### config.mk
export PLATFORM = asap7
export DESIGN_NAME = alu_seq
export DESIGN_NICKNAME = d
export VERILOG_FILES = /design/src/rtl/alu_seq.sv
export SDC_FILE = /design/constraint.sdc
export NUM_CORES = 1
export LEC_CHECK = 0
export CAP_MARGIN = 20
export CELL_PAD_IN_SITES_DETAIL_PLACEMENT = 0
export CELL_PAD_IN_SITES_GLOBAL_PLACEMENT = 2
export CORE_UTILIZATION = 43
export CORNER = BC
export DETAILED_ROUTE_END_ITERATION = 7
export DONT_BUFFER_PORTS = 1
export PLACE_DENSITY_LB_ADDON = 0.1
export SYNTH_ARGS = -nofsm -noshare
export SYNTH_HDL_FRONTEND = slang
export SYNTH_SLANG_ARGS = --single-unit
### constraint.sdc
# times in ps, capacitances in fF
create_clock -name clk -period 460 [get_ports clk]
set_clock_uncertainty 15 [all_clocks]
set_input_delay 46 -clock clk [delete_from_list [all_inputs] [get_ports clk]]
set_output_delay 46 -clock clk [all_outputs]
set_load 2 [all_outputs]
### src/rtl/alu_seq.sv
// Multi-cycle 6502 arithmetic/logic sequencer driving a shared combinational 8-bit ALU.
// Adds a second ALU pass for the BCD adjust of ADC/SBC when the decimal flag is set.
module alu_seq (
    input  logic       clk,
    input  logic       rst,
    input  logic       req_valid,
    output logic       req_ready,
    input  logic [3:0] req_cmd,
    input  logic [7:0] req_a,
    input  logic [7:0] req_m,
    input  logic       req_c,
    input  logic       req_d,
    output logic [7:0] alu_ai,
    output logic [7:0] alu_bi,
    output logic       alu_ci,
    output logic [2:0] alu_op,
    input  logic [7:0] alu_out,
    input  logic       alu_n,
    input  logic       alu_v,
    input  logic       alu_z,
    input  logic       alu_c,
    output logic       res_valid,
    output logic [7:0] res_data,
    output logic       res_wr,
    output logic       res_n,
    output logic       res_v,
    output logic       res_z,
    output logic       res_c,
    output logic [3:0] res_mask
);
    localparam logic [2:0] ALU_AND = 3'd0, ALU_OR = 3'd1, ALU_XOR = 3'd2, ALU_ADD = 3'd3,
                           ALU_SL  = 3'd4, ALU_SR = 3'd5, ALU_BIT = 3'd6;

    localparam logic [3:0] CMD_ADC = 4'd0, CMD_SBC = 4'd1, CMD_AND = 4'd2, CMD_ORA = 4'd3,
                           CMD_EOR = 4'd4, CMD_CMP = 4'd5, CMD_BIT = 4'd6, CMD_ASL = 4'd7,
                           CMD_LSR = 4'd8, CMD_ROL = 4'd9, CMD_ROR = 4'd10, CMD_INC = 4'd11,
                           CMD_DEC = 4'd12;

    typedef enum logic [1:0] {StIdle, StExec, StDadj, StDone} state_t;

    state_t     r_state, w_state_next;
    logic [3:0] r_cmd;
    logic [7:0] r_a, r_m;
    logic       r_c, r_d;
    logic [7:0] r_sum;
    logic       r_cb, r_hc, r_n, r_v, r_z;
    logic [7:0] r_res_data;
    logic       r_res_n, r_res_v, r_res_z, r_res_c, r_res_wr;
    logic [3:0] r_res_mask;

    logic       w_dec, w_lo, w_hi, w_wr;
    logic [3:0] w_mask;
    logic [7:0] w_corr, w_hsum, w_xdata;

    assign w_dec  = (r_cmd == CMD_ADC || r_cmd == CMD_SBC) && r_d;
    assign w_hsum = alu_ai ^ alu_bi ^ alu_out;

    // BCD correction from the binary pass; SBC subtracts 6 per digit that borrowed.
    assign w_lo = r_hc | (r_sum[3:0] > 4'd9);
    assign w_hi = r_cb | (r_sum > 8'h99);
    always_comb begin
        w_corr = 8'h00;
        if (r_cmd == CMD_ADC) begin
            w_corr = {(w_hi ? 4'h6 : 4'h0), (w_lo ? 4'h6 : 4'h0)};
        end else begin
            w_corr = (r_hc ? 8'h00 : 8'hFA) + (r_cb ? 8'h00 : 8'hA0);
        end
    end

    always_comb begin
        w_mask = 4'b0000;
        w_wr   = 1'b0;
        unique case (r_cmd)
            CMD_ADC, CMD_SBC:                            begin w_mask = 4'b1111; w_wr = 1'b1; end
            CMD_AND, CMD_ORA, CMD_EOR, CMD_INC, CMD_DEC: begin w_mask = 4'b1010; w_wr = 1'b1; end
            CMD_ASL, CMD_LSR, CMD_ROL, CMD_ROR:          begin w_mask = 4'b1011; w_wr = 1'b1; end
            CMD_CMP:                                     w_mask = 4'b1011;
            CMD_BIT:                                     w_mask = 4'b1110;
            default:                                     w_mask = 4'b0000;
        endcase
    end

    assign w_xdata = (r_cmd > CMD_DEC) ? r_a : alu_out;

    always_comb begin
        w_state_next = r_state;
        alu_ai       = 8'h00;
        alu_bi       = 8'h00;
        alu_ci       = 1'b0;
        alu_op       = ALU_AND;
        unique case (r_state)
            StIdle: if (req_valid) w_state_next = StExec;
            StExec: begin
                w_state_next = w_dec ? StDadj : StDone;
                alu_ai       = r_a;
                case (r_cmd)
                    CMD_ADC: begin alu_op = ALU_ADD; alu_bi = r_m;  alu_ci = r_c;  end
                    CMD_SBC: begin alu_op = ALU_ADD; alu_bi = ~r_m; alu_ci = r_c;  end
                    CMD_CMP: begin alu_op = ALU_ADD; alu_bi = ~r_m; alu_ci = 1'b1; end
                    CMD_AND: begin alu_op = ALU_AND; alu_bi = r_m; end
                    CMD_ORA: begin alu_op = ALU_OR;  alu_bi = r_m; end
                    CMD_EOR: begin alu_op = ALU_XOR; alu_bi = r_m; end
                    CMD_BIT: begin alu_op = ALU_BIT; alu_bi = r_m; end
                    CMD_ASL: alu_op = ALU_SL;
                    CMD_ROL: begin alu_op = ALU_SL; alu_ci = r_c; end
                    CMD_LSR: alu_op = ALU_SR;
                    CMD_ROR: begin alu_op = ALU_SR; alu_ci = r_c; end
                    CMD_INC: begin alu_op = ALU_ADD; alu_bi = 8'h01; end
                    CMD_DEC: begin alu_op = ALU_ADD; alu_bi = 8'hFF; end
                    default: alu_ai = 8'h00;
                endcase
            end
            StDadj: begin
                w_state_next = StDone;
                alu_op       = ALU_ADD;
                alu_ai       = r_sum;
                alu_bi       = w_corr;
            end
            StDone: w_state_next = StIdle;
            default: w_state_next = StIdle;
        endcase
    end

    always_ff @(posedge clk) begin
        if (rst) begin
            r_state    <= StIdle;
            r_cmd      <= 4'd0;
            r_a        <= 8'h00;
            r_m        <= 8'h00;
            r_c        <= 1'b0;
            r_d        <= 1'b0;
            r_sum      <= 8'h00;
            r_cb       <= 1'b0;
            r_hc       <= 1'b0;
            r_n        <= 1'b0;
            r_v        <= 1'b0;
            r_z        <= 1'b0;
            r_res_data <= 8'h00;
            r_res_n    <= 1'b0;
            r_res_v    <= 1'b0;
            r_res_z    <= 1'b0;
            r_res_c    <= 1'b0;
            r_res_wr   <= 1'b0;
            r_res_mask <= 4'b0000;
        end else begin
            r_state <= w_state_next;
            case (r_state)
                StIdle: if (req_valid) begin
                    r_cmd <= req_cmd;
                    r_a   <= req_a;
                    r_m   <= req_m;
                    r_c   <= req_c;
                    r_d   <= req_d;
                end
                StExec: begin
                    r_sum <= alu_out;
                    r_cb  <= alu_c;
                    r_hc  <= w_hsum[4];
                    r_n   <= alu_n;
                    r_v   <= alu_v;
                    r_z   <= alu_z;
                    // Result registers only change on entry to DONE so they hold between results.
                    if (!w_dec) begin
                        r_res_data <= w_xdata;
                        r_res_n    <= alu_n & w_mask[3];
                        r_res_v    <= alu_v & w_mask[2];
                        r_res_z    <= alu_z & w_mask[1];
                        r_res_c    <= alu_c & w_mask[0];
                        r_res_mask <= w_mask;
                        r_res_wr   <= w_wr;
                    end
                end
                StDadj: begin
                    r_res_data <= alu_out;
                    r_res_n    <= r_n;
                    r_res_v    <= r_v;
                    r_res_z    <= r_z;
                    r_res_c    <= (r_cmd == CMD_ADC) ? (r_cb | w_hi) : r_cb;
                    r_res_mask <= 4'b1111;
                    r_res_wr   <= 1'b1;
                end
                default: ;
            endcase
        end
    end

    assign req_ready = (r_state == StIdle);
    assign res_valid = (r_state == StDone);
    assign res_data  = r_res_data;
    assign res_n     = r_res_n;
    assign res_v     = r_res_v;
    assign res_z     = r_res_z;
    assign res_c     = r_res_c;
    assign res_wr    = r_res_wr;
    assign res_mask  = r_res_mask;

endmodule

==> impl_results.md <==
- DR vias/cell: 7.38
- Synth Area per Inst: 0.125 µm²
- Hold slack: 2.89 ps
- WL final: 982 µm
- Hold Crit Class: in -> reg
- Compound-Gate Fraction of Synth Area: 35.2%
- Initial DRC count: 92
- Post-synthesis simple-gate area fraction: 18.2%
- Largest stage delay, worst path: 83 ps
- Placed insts: 388
- Core area: 97.1 µm²
- PwrDens: 12600 mW/mm²
- Clock Tree Buf Depth: 2
- Layout area overhead: 6.89%
- Worst EP required: 399 ps
- Pin count of the biggest net entering global routing: 50
- Clk sinks: 53
- CTS Hold Bufs: 38
- CP cell instances: INVx1 -> AO21x1 -> OA211x2 -> OA21x2 -> AO21x1
- Post_cts resized: 0
- Post-synthesis cell count: 347
- Number of H-tree levels: 2
- Xor-xnor portion of the synthesized cell area: 0.773%
- Worst endpoint data arrival time: 275 ps
- MaxCap Viol Count: 0
- First-pass GRT wire length: 1.53 mm
- Synthesized cell area: 43.4 µm²
- WL/cell: 2.26 µm
- Port bufs: 0
- Final Hold Vio Count: 0
- I/O Pins: 76
- Final critical-path share of the clock period: 73.0%
- Vias in the first global route: 2949
- R2r setup slk: 185 ps
- Routed via count: 3209
- Total global routing overflow: 0
- Seq/Total Area, Yosys: 35.6%
- Psw: 0.000215 W
- Die area: 145 µm²
- Drt first pass iters: 2
- Die H: 12.0 µm
- Mapped Nets: 384
- CTS tree: built
- Reg power frac: 44.4%
- Overall routing resource usage: 8.14%
- Max VDD drop: 2.77 mV
- Starting density of the core: 44.7%
- Synth warn: 1
- Die width: 12.0 µm
- Top delay family on crit path: compound AO/OA/AOI/OAI gates
- Area share of fa/ha/maj cells after synthesis: 0%
- Drt drc: 0
- Setup TNS Final: 0 ps
- Sw frac: 36.7%
- # Post-CTS Setup Buffers: 0
- Logic pwr share: 39.3%
- Placer Congestion: 0.539
- Layout Cells excl Fill: 435
- Final worst path period need: 336 ps
- Share of cells above drive strength 1: 39.1%
- Final nets: 399
- Crit path capture type: output port
- N_diodes: 0
- Static Leakage: 27.5 nW
- Reg clk slew, reported paths: 38 ps
- Post-DP HPWL: 694 µm
- Type of origin of the critical path: register
- Crit Path Category: reg -> out
- DP Area: 42.7 µm²
- Netlist cell types: 32
- Max Fclk: 2.98 GHz
- Slew Limit Fails: 0
- CTS Buf Count: 5
- CP most frequent cell: AO21x1
- Final Cell Area: 46.4 µm²
- Largest fanout on the critical path: 19
- Clock power share: 16.2%
- Final setup viols: 0
- Buffers & Inverters on Critical Path: 1
- Seq cells post-synth: 53
- Fin util: 47.8%
- Post-route ant nets: 0
- RSZ-0062 raised after global routing: no
- CTS root buf: BUFx2
- Main combinational cell family by area after synthesis: compound AO/OA/AOI/OAI gates
- Worst slew pin tran: 220 ps
- Status: finished, final reports clean
- FILL cells: 531
- Clock latency on the worst-skew pair: 45 ps
- CP max-delay cell: DFFHQNx1
- Slew HR: 31.3%
- Cell internal pwr: 0.000370 W
- Row count: 36
## state kept, by name, indices dropped and copies added (netlist names), 2 cells and up
signal and cells:
r_state 2, res_data 8, r_sum 8, r_cmd 4, r_m 8, res_mask 3
r_a 8
## synthesized netlist by cell type (all sizes together)
| cell type | n | area (µm²) |
|---|---|---|
| AO221 | 1 | 0.146 |
| OA211 | 55 | 6.42 |
| XOR2 | 1 | 0.160 |
| OR2 | 1 | 0.0875 |
| BUF | 32 | 2.83 |
| INV | 36 | 1.60 |
| AOI22 | 1 | 0.146 |
| NOR2 | 5 | 0.437 |
| DFFHQN | 53 | 15.5 |
| AO211 | 1 | 0.233 |
| XNOR2 | 1 | 0.175 |
| OA21 | 18 | 1.84 |
| AOI211 | 3 | 0.525 |
| OAI21 | 3 | 0.350 |
| OA22 | 1 | 0.146 |
| AND4 | 2 | 0.204 |
| AOI21 | 3 | 0.350 |
| AO21 | 34 | 2.97 |
| OR4 | 5 | 0.510 |
| AND5 | 1 | 0.117 |
| OR3 | 5 | 0.437 |
| AND2 | 15 | 1.31 |
| NAND2 | 43 | 3.82 |
| AO32 | 6 | 0.700 |
| OAI22 | 10 | 1.46 |
| AND3 | 11 | 0.962 |
## logic make-up after synthesis
logic type | after synthesis
AO/OA/AOI/OAI | 136
XOR/XNOR | 2
AND/OR/NAND/NOR | 88
buffers and inverters | 68
flip-flops | 53
## cell usage in the layout (no fill, tap or decap), types with 6 or more instances in the layout
cell	n
OAI22x1	10
OA211x2	55
DFFHQNx1	53
OA21x2	18
BUFx2	45
INVx1	35
AND3x1	11
AND2x2	15
AO21x1	34
AO32x1	6
NAND2x1	42
## final timing paths
check	cells after the start	to	startpoint
setup / recovery	5	alu_bi[6]	r_cmd[1]$_SDFFE_PP0P_
hold / removal	2	r_m[4]$_SDFFE_PP0P_	req_m[4]
setup reg to reg	5	r_hc$_SDFFE_PP0P_	r_cmd[1]$_SDFFE_PP0P_
hold reg to reg	1	res_mask[0]$_SDFFE_PP0P_	res_mask[0]$_SDFFE_PP0P_
## stage by stage
stage | setup WS, ps | total power (W)
floorplan | 236 | 0.000480
global placement | 183 | 0.000489
finish | 124 | 0.000585
CTS | 125 | 0.000588
global route | 112 | 0.000606
detailed placement | 177 | 0.000489
## layer usage
layer  vias to the layer above  GRT usage, %  wire length [µm]
M2                        1732          20.1               440
M6                           0             0                 0
M7                           -             0                 0
M4                          47          3.04                76
M1                        1255             -                 -
M3                         175          14.5               423
M5                           0          2.30                41
## cell type report
cell class	instances	area, µm²	area share (%)
Clock buffer	7	0.671	1.45
Clock inverter	1	0.117	0.251
Inverter	36	1.60	3.46
Multi-Input combinational cell	226	23.5	50.7
Sequential cell	53	15.5	33.3
Tap cell	72	2.10	4.53
Timing Repair Buffer	40	2.93	6.32
## worst reg2reg max path: stages (launching register included)
cell,delay (ps)
DFFHQNx1,83
AOI211x1,61
OR4x1,40
XOR2x2,30
XNOR2x1,16
OA211x2,19
## power groups by stage
stage	sequential [W]	combinational [W]	clock, W
floorplan	0.000252	0.000228	0
finish	0.000260	0.000230	0.0000950
detailed placement	0.000267	0.000222	0
global placement	0.000267	0.000222	0
global route	0.000263	0.000242	0.000100
CTS	0.000260	0.000232	0.0000961
(Power assumes the default switching activity.)
